**src/rtl/ifetch_prefetch_if.sv**
```systemverilog
// Read/write bus between a fetch master and the on-chip RAM.
// ttype 0=READ 1=WRITE; tsize 0=BYTE 1=HALF 2=WORD.
interface master_bus_if;
   logic        ss;
   logic        bstart;
   logic [31:0] addr;
   logic        ttype;
   logic [1:0]  tsize;
   logic [31:0] wdata;
   logic        bdone;
   logic [31:0] rdata;

   modport master (
      output ss, bstart, addr, ttype, tsize, wdata,
      input  bdone, rdata
   );

   modport slave (
      input  ss, bstart, addr, ttype, tsize, wdata,
      output bdone, rdata
   );
endinterface

```
**src/rtl/ifetch_prefetch.sv**
```systemverilog
// Sequential instruction fetcher feeding a small prefetch FIFO.
// Define IFETCH_PERF_EN to add perf_fetched/perf_dropped counters.
module ifetch_prefetch #(
   parameter int          DEPTH    = 4,
   parameter logic [31:0] RESET_PC = 32'h0000_0000
) (
   input  logic        clk,
   input  logic        rst_n,
   master_bus_if.master ibus,
   input  logic        redirect,
   input  logic [31:0] redirect_pc,
   output logic        out_valid,
   input  logic        out_ready,
   output logic [31:0] out_pc,
   output logic [31:0] out_instr
`ifdef IFETCH_PERF_EN
   ,
   output logic [31:0] perf_fetched,
   output logic [31:0] perf_dropped
`endif
);

   localparam int AW = $clog2(DEPTH);
   localparam int CW = $clog2(DEPTH + 1);

   typedef enum logic [1:0] {
      IDLE,
      REQ,
      WAIT
   } state_t;

   state_t          state;
   state_t          state_nxt;
   logic [31:0]     pc;
   logic [31:0]     req_pc;
   logic            epoch;
   logic            req_epoch;
   logic [31:0]     mem_pc [DEPTH];
   logic [31:0]     mem_in [DEPTH];
   logic [AW-1:0]   wr_ptr;
   logic [AW-1:0]   rd_ptr;
   logic [CW-1:0]   count;
   logic [CW-1:0]   count_nxt;
   logic            done;
   logic            push;
   logic            pop;

   always_comb begin
      done      = (state == WAIT) && ibus.bdone;
      push      = done && (req_epoch == epoch) && !redirect;
      pop       = out_valid && out_ready && !redirect;
      count_nxt = count;
      state_nxt = state;
      if (redirect)
         count_nxt = '0;
      else
         count_nxt = count + CW'(push) - CW'(pop);
      unique case (state)
         IDLE: begin
            if (!redirect && count < CW'(DEPTH))
               state_nxt = REQ;
         end
         REQ: state_nxt = WAIT;
         WAIT: begin
            if (done) begin
               if (!redirect && count_nxt < CW'(DEPTH))
                  state_nxt = REQ;
               else
                  state_nxt = IDLE;
            end
         end
         default: state_nxt = IDLE;
      endcase
   end

   always_comb begin
      ibus.ss     = (state != IDLE);
      ibus.bstart = (state == REQ);
      ibus.addr   = (state == REQ) ? pc : req_pc;
      ibus.ttype  = 1'b0;
      ibus.tsize  = 2'd2;
      ibus.wdata  = '0;
      out_valid   = (count != '0);
      out_pc      = out_valid ? mem_pc[rd_ptr] : '0;
      out_instr   = out_valid ? mem_in[rd_ptr] : '0;
   end

   always_ff @(posedge clk) begin
      if (!rst_n) begin
         state     <= IDLE;
         pc        <= RESET_PC;
         req_pc    <= '0;
         epoch     <= 1'b0;
         req_epoch <= 1'b0;
         wr_ptr    <= '0;
         rd_ptr    <= '0;
         count     <= '0;
      end else begin
         state <= state_nxt;
         count <= count_nxt;
         if (state == REQ)
            req_pc <= pc;
         // Pin the in-flight tag to the old epoch so a held
         // redirect can never toggle it back into a match.
         if (redirect || state == REQ)
            req_epoch <= epoch;
         if (redirect) begin
            pc     <= redirect_pc & ~32'd3;
            epoch  <= ~epoch;
            wr_ptr <= '0;
            rd_ptr <= '0;
         end else begin
            if (state == REQ)
               pc <= pc + 32'd4;
            if (push)
               wr_ptr <= wr_ptr + 1'b1;
            if (pop)
               rd_ptr <= rd_ptr + 1'b1;
         end
      end
   end

   always_ff @(posedge clk) begin
      if (push) begin
         mem_pc[wr_ptr] <= req_pc;
         mem_in[wr_ptr] <= ibus.rdata;
      end
   end

`ifdef IFETCH_PERF_EN
   always_ff @(posedge clk) begin
      if (!rst_n) begin
         perf_fetched <= '0;
         perf_dropped <= '0;
      end else if (done) begin
         perf_fetched <= perf_fetched + 32'd1;
         if (req_epoch != epoch)
            perf_dropped <= perf_dropped + 32'd1;
      end
   end
`endif

endmodule

```
**src/flat_wrapper.sv**
```systemverilog
// flat-port wrapper written by rule: the top's interface ports become plain ports
module ifetch_prefetch_flat 
#(
   parameter int          DEPTH    = 4,
   parameter logic [31:0] RESET_PC = 32'h0000_0000
)
  (clk, rst_n, redirect, redirect_pc, out_valid, out_ready, out_pc, out_instr, ibus_ss, ibus_bstart, ibus_addr, ibus_ttype, ibus_tsize, ibus_wdata, ibus_bdone, ibus_rdata);
  master_bus_if ibus_i ();
  input  logic clk;
  input  logic rst_n;
  input  logic redirect;
  input  logic [31:0] redirect_pc;
  output logic out_valid;
  input  logic out_ready;
  output logic [31:0] out_pc;
  output logic [31:0] out_instr;
  output wire logic [$bits(ibus_i.ss)-1:0] ibus_ss;
  output wire logic [$bits(ibus_i.bstart)-1:0] ibus_bstart;
  output wire logic [$bits(ibus_i.addr)-1:0] ibus_addr;
  output wire logic [$bits(ibus_i.ttype)-1:0] ibus_ttype;
  output wire logic [$bits(ibus_i.tsize)-1:0] ibus_tsize;
  output wire logic [$bits(ibus_i.wdata)-1:0] ibus_wdata;
  input wire logic [$bits(ibus_i.bdone)-1:0] ibus_bdone;
  input wire logic [$bits(ibus_i.rdata)-1:0] ibus_rdata;
  assign ibus_ss = ibus_i.ss;
  assign ibus_bstart = ibus_i.bstart;
  assign ibus_addr = ibus_i.addr;
  assign ibus_ttype = ibus_i.ttype;
  assign ibus_tsize = ibus_i.tsize;
  assign ibus_wdata = ibus_i.wdata;
  assign ibus_i.bdone = ibus_bdone;
  assign ibus_i.rdata = ibus_rdata;
  ifetch_prefetch #(.DEPTH(DEPTH), .RESET_PC(RESET_PC)) u_core (.clk(clk), .rst_n(rst_n), .ibus(ibus_i), .redirect(redirect), .redirect_pc(redirect_pc), .out_valid(out_valid), .out_ready(out_ready), .out_pc(out_pc), .out_instr(out_instr));
endmodule
```
**config.mk**
```make
export PLATFORM = ihp-sg13g2
export DESIGN_NAME = ifetch_prefetch_flat
export DESIGN_NICKNAME = d
export VERILOG_FILES = /design/src/rtl/ifetch_prefetch_if.sv /design/src/rtl/ifetch_prefetch.sv /design/src/flat_wrapper.sv
export SDC_FILE = /design/constraint.sdc
export NUM_CORES = 1
export LEC_CHECK = 0
export ABC_AREA = 1
export BUFFER_PORTS_ARGS = -buffer_cell sg13g2_buf_2
export CORE_MARGIN = 22
export CORE_UTILIZATION = 52
export DETAILED_ROUTE_END_ITERATION = 10
export MAX_ROUTING_LAYER = Metal4
export PLACE_DENSITY_LB_ADDON = 0.08
export RECOVER_POWER = 50
export SYNTH_ARGS = -nofsm -noshare
export SYNTH_HDL_FRONTEND = slang
export SYNTH_SLANG_ARGS = --single-unit
export TNS_END_PERCENT = 5
```
**constraint.sdc**
```tcl
create_clock -name clk -period 4.8 [get_ports clk]
set_input_delay 0.24 -clock clk [delete_from_list [all_inputs] [get_ports clk]]
set_output_delay 0.24 -clock clk [all_outputs]
set_load 0.01 [all_outputs]
```
After elaboration in Yosys (flattened, before gate mapping). Memory sizes are Yosys's and may differ from the RTL's. A register that Yosys moved wholly into a read port is not among the register bits. Index checks and enable logic that the tools add are counted.

Word-level logic and storage cells: 56. Output and inout port bits: 134. Flip-flop bits (word level): 75. Memories: 2. Bits in writable memories: 256. Bits of input ports: 69.

Reductions and logical operators: 15. Bitwise logic cells: 2. Equality and inequality tests: 5. Add/subtract/negate cells: 5. Multiplexer cells: 16. $lt $le $gt $ge: 2.

Memory list: u_core.mem_in (depth 4, bits a word 32, read ports 1, clocked after Yosys merged registers in 1, write ports 1, RTL line ifetch_prefetch.sv:39) `logic [31:0] mem_in [DEPTH];`; u_core.mem_pc (depth 4, bits a word 32, read ports 1, clocked after Yosys merged registers in 1, write ports 1, RTL line ifetch_prefetch.sv:38) `logic [31:0] mem_pc [DEPTH];`.

Operator list (number): $mux 32 (5); $add 32x3->32 const B (1); $mux 2 (6); $logic_and 1x1->1 (7); $lt 3x3->1 const B (2); $pmux 2 s3 (1); $add 2x1->2 const B (2); $ne 2x1->1 const B (2); $reduce_bool 2->1 (2); $add 3x1->3 (1); $mux 1 (3); $mux 3 (1); $reduce_bool 3->1 (1); $sub 3x1->3 (1); $eq 2x1->1 const B (1); $eq 2x2->1 const B (1); $logic_not 2->1 (1); $not 1->1 (2); $reduce_and 2->1 (1); $reduce_or 2->1 (1); $eq 1x1->1 (1); $logic_not 1->1 (1); $logic_or 1x1->1 (1).

Logic depth before layout (Yosys ltp).
Depth in word-level cells: 12. Depth in mapped cells: 15. Gate-level depth less buffers: 13.

Least setup slack after synthesis. No wires, ideal clock.

Path kind: register to register. Start: reg u_core.pc[2]. End: reg u_core.pc[28]. Cell stages (with the launch flop): 15. Buffers on the path: 2. Path slack: 2.761 ns. Library setup time: 0.125 ns. Clock period less this slack: 2.039 ns. Required time: 4.675 ns. Arrival time: 1.914 ns. Cell sequence: dfrbpq_1 -> buf_8 -> nand3_1 -> nor3_2 -> nand4_1 -> nor3_2 -> nand4_1 -> buf_4 -> nor3_2 -> nand4_1 -> nor3_2 -> nand3_1 -> nand2b_2 -> nand3_1 -> a21oi_2.

Longest elaborated chain between the ends: 3.

Ends and longest elaborated chain: from (decl) (RTL line ifetch_prefetch.sv:34) `logic [31:0] pc;`; from (signal assigned) (RTL line ifetch_prefetch.sv:108) `pc <= redirect_pc & ~32'd3;`; from (signal assigned) (RTL line ifetch_prefetch.sv:114) `pc <= pc + 32'd4;`; $add 32x3->32 (RTL line ifetch_prefetch.sv:114); $mux 32 (RTL line ifetch_prefetch.sv:113) `if (state == REQ)`; $mux 32 (RTL line ifetch_prefetch.sv:107) `if (redirect) begin`.

Every way passes these cells. The select of a mux whose other input is x is not followed. A chain may end at the register's enable or synchronous reset.

Worst setup path after layout.
Start: reg u_core.pc[2]. End: reg u_core.pc[31].

The elaborated chain is that of the path after synthesis.

==> metrics.cfg <==
[timing]
final.period_utilization=0.6195
hold-worst-slack_ns=0.1128
drv_fanout=0
fin_skew_ns=0.01129
tns_ns=0
tightest_slew_ns=0.4193
slew_headroom=0.8328
setup_viol=0
max_freq_mhz=336.3
period_minus_slack_ns=2.973
maxSlewViolCount=0
hold_viol_final=0
rsz0062_at_grt=no

[floorplanning]
rows=62
coreArea_sq_mm=0.05523
die_w_um=280.1
taps=0
ios=203
fp.dieH_um=280.1
die-area_sq_mm=0.07847
initial_core_util=0.5249

[hold_path]
min_from=redirect_pc[6]
min_to=u_core.pc[6]
hold_path.class=input port to flop
hold_path_depth=3

[clocking]
htreeDepth=3
postCtsResizedCells=0
cts_setup_buffers=0
hold_buffers=0
cts_tree=done
cts_buffers=51
clockBufferDepth=3
cts_root_buf=buf_8
clock-sinks=331
clk_latency_ns=0.33
cts.clk_slew.worst_paths_ns=0.03

[grt]
grt_pass1_wl_um=86280
gr-total-overflow=0
antenna_found_initial=0
grt_pass1_vias=13770
grt_max_degree=9
grt.total_usage=0.1250

[critical_path]
startpoint_type=flop
crit_required_ns=4.99
path_class=flop to flop
path_cells=nand3_1, nor3_1, nand4_1, nor3_1, nand4_1, nor3_2, nand4_1, nor3_2, nand3_1, nand2b_2, nand3_1, a21oi_2
reg2reg_depth=12
r2r_end=u_core.pc[31]
worst-path-buf-inv=0
cp.arrival_ns=3.17
r2r_slack_ns=1.83
end_kind=flop
path_delay_family=simple AND/OR/NAND/NOR gates
crit_path_top_delay_cell=nand4_1
timing.rr.start=u_core.pc[2]
path_max_fanout=8
max_stage_delay_ns=0.38

[layout]
drive_gt1_frac=0.08655
fillers=2887
syn2layout_area_growth_pct=22.47
n_antenna_cell=0
nNetsFinal=2548

[place]
hpwlAfterDp_um=42400
place_congestion=0.6613
port_buffers=165

[synthesis]
synthFlopType=dfrbpq_1
syn_area_per_cell_sq_um=15.33
yosys-top-cells-area=dfrbpq_1, o21ai_1, nand2_1, a21oi_1, nand2b_1
netlist_area_sq_mm=0.02899
synth-seq-cells=331
synth.largest_area_cell=dfrbpq_1
yosys.area.top_type_share=0.5593
synthDistinctLibCells=29
synth.cells.most_frequent=nand2_1, dfrbpq_1, o21ai_1
ys_seq_area_frac=0.5593
synth_warnings=1
yosysMostFrequentCell=nand2_1
syn-instance-count=1891

[detailed_routing]
drtIter0Drc=546
ant_nets=0
via_per_inst=5.357
wl_um=55070
drtPass1Iterations=5
route.detailed.drc=0
via_count=13310
wl_per_cell_um=22.17

[pwr]
max-vdd-ir-drop_mv=3.404
totalPowerFinal_mw=6.819
p_leak_nw=1406
p_per_area_mw_per_mm2=192.0

[job]
max_cap_violations=0

[run_status]
status=complete, no violations

cells in the final DEF, fill, tap and decap left out:
cell type and n:
nand2b_1 140, buf_16 49, nor2b_1 2, xor2_1 3, tiehi 332, inv_2 1
nor3_1 10, tielo 34, nand2_2 1, and2_1 1, o21ai_1 329, nor3_2 2
buf_2 148, nand4_1 5, a22oi_1 26, and3_1 1, dfrbpq_1 331, inv_1 162
nand3b_1 7, nor2_1 23, a21oi_1 198, buf_1 195, buf_8 9, nand2b_2 2
nand3_1 95, a221oi_1 1, nand2_1 370, xnor2_1 4, a21oi_2 3
per-stage QoR:
stage | instances | setup WS (ns) | instance area (sq um) | util
global route | 2484 | 1.398 | 35510 | 0.6429
finish | 2484 | 1.827 | 35510 | 0.6429
detailed placement | 2426 | 2.100 | 33120 | 0.5996
floorplan | 2255 | 2.761 | 31630 | -
global placement | 2426 | 2.208 | 33120 | 0.5996
CTS | 2484 | 2.074 | 35550 | 0.6437
logic make-up after synthesis:
| kind of cell | count (synthesis) | synth area share |
|---|---|---|
| xor gates and xnor gates | 7 | 0.003505 |
| buffers and inverters | 335 | 0.07566 |
| and+or+nand+nor | 659 | 0.1844 |
| AOI/OAI and AO/OA | 557 | 0.1766 |
| other | 2 | 0.0005007 |
| DFF | 331 | 0.5593 |
layout make-up:
class                           count  area (sq um)  area share
Clock buffer                       58          2435     0.06857
Sequential cell                   331         16220      0.4567
Timing Repair Buffer              343          2758     0.07767
Multi-Input combinational cell   1223         10550      0.2972
Tie cell                          366          2656     0.07481
Inverter                          163         889.1     0.02504
worst reg2reg max path, stage by stage, from the launching register on:
cell      delay, ns
dfrbpq_1       0.24
nand3_1        0.18
nor3_1         0.21
nand4_1        0.25
nor3_1         0.33
nand4_1        0.38
nor3_2         0.23
nand4_1        0.28
nor3_2         0.31
nand3_1        0.22
nand2b_2       0.06
nand3_1        0.09
a21oi_2        0.08
metal layers:
| layer | wire, um | global-route usage | vias to the layer above |
|---|---|---|---|
| Metal1 | - | - | 7247 |
| Metal3 | 25190 | 0.1498 | 175 |
| Metal4 | 910 | 0.0004996 | 0 |
| Metal2 | 28970 | 0.2182 | 5886 |
| Metal5 | 0 | - | - |
worst max-delay path by stage:
| stage | from | endpoint | slack [ns] | cells after the start |
|---|---|---|---|---|
| CTS | u_core.pc[2] | u_core.pc[31] | 2.07 | 12 |
| detailed placement | u_core.pc[2] | u_core.pc[31] | 2.10 | 12 |
| global placement | u_core.pc[2] | u_core.pc[29] | 2.21 | 12 |
| finish | u_core.pc[2] | u_core.pc[31] | 1.83 | 12 |
| floorplan | u_core.pc[2] | u_core.pc[28] | 2.76 | 14 |
| global route | u_core.pc[2] | u_core.pc[31] | 1.40 | 12 |
where the power goes:
part           switching, mW  total [mW]  internal, mW
Combinational          0.221       0.370         0.149
Clock                  0.820        2.43          1.61
Sequential            0.0553        4.02          3.96
Total                   1.10        6.82          5.72
registers in the layout (all words and copies together) (netlist names), named ones only:
name and flops:
u_core.mem_pc 128, u_core.epoch 1, u_core.req_pc 32, u_core.rd_ptr 2, u_core.pc 30, u_core.mem_in 128, u_core.wr_ptr 2, u_core.state 2
u_core.req_epoch 1, u_core.count 3
Note: power is estimated with default switching activity, not from simulation.
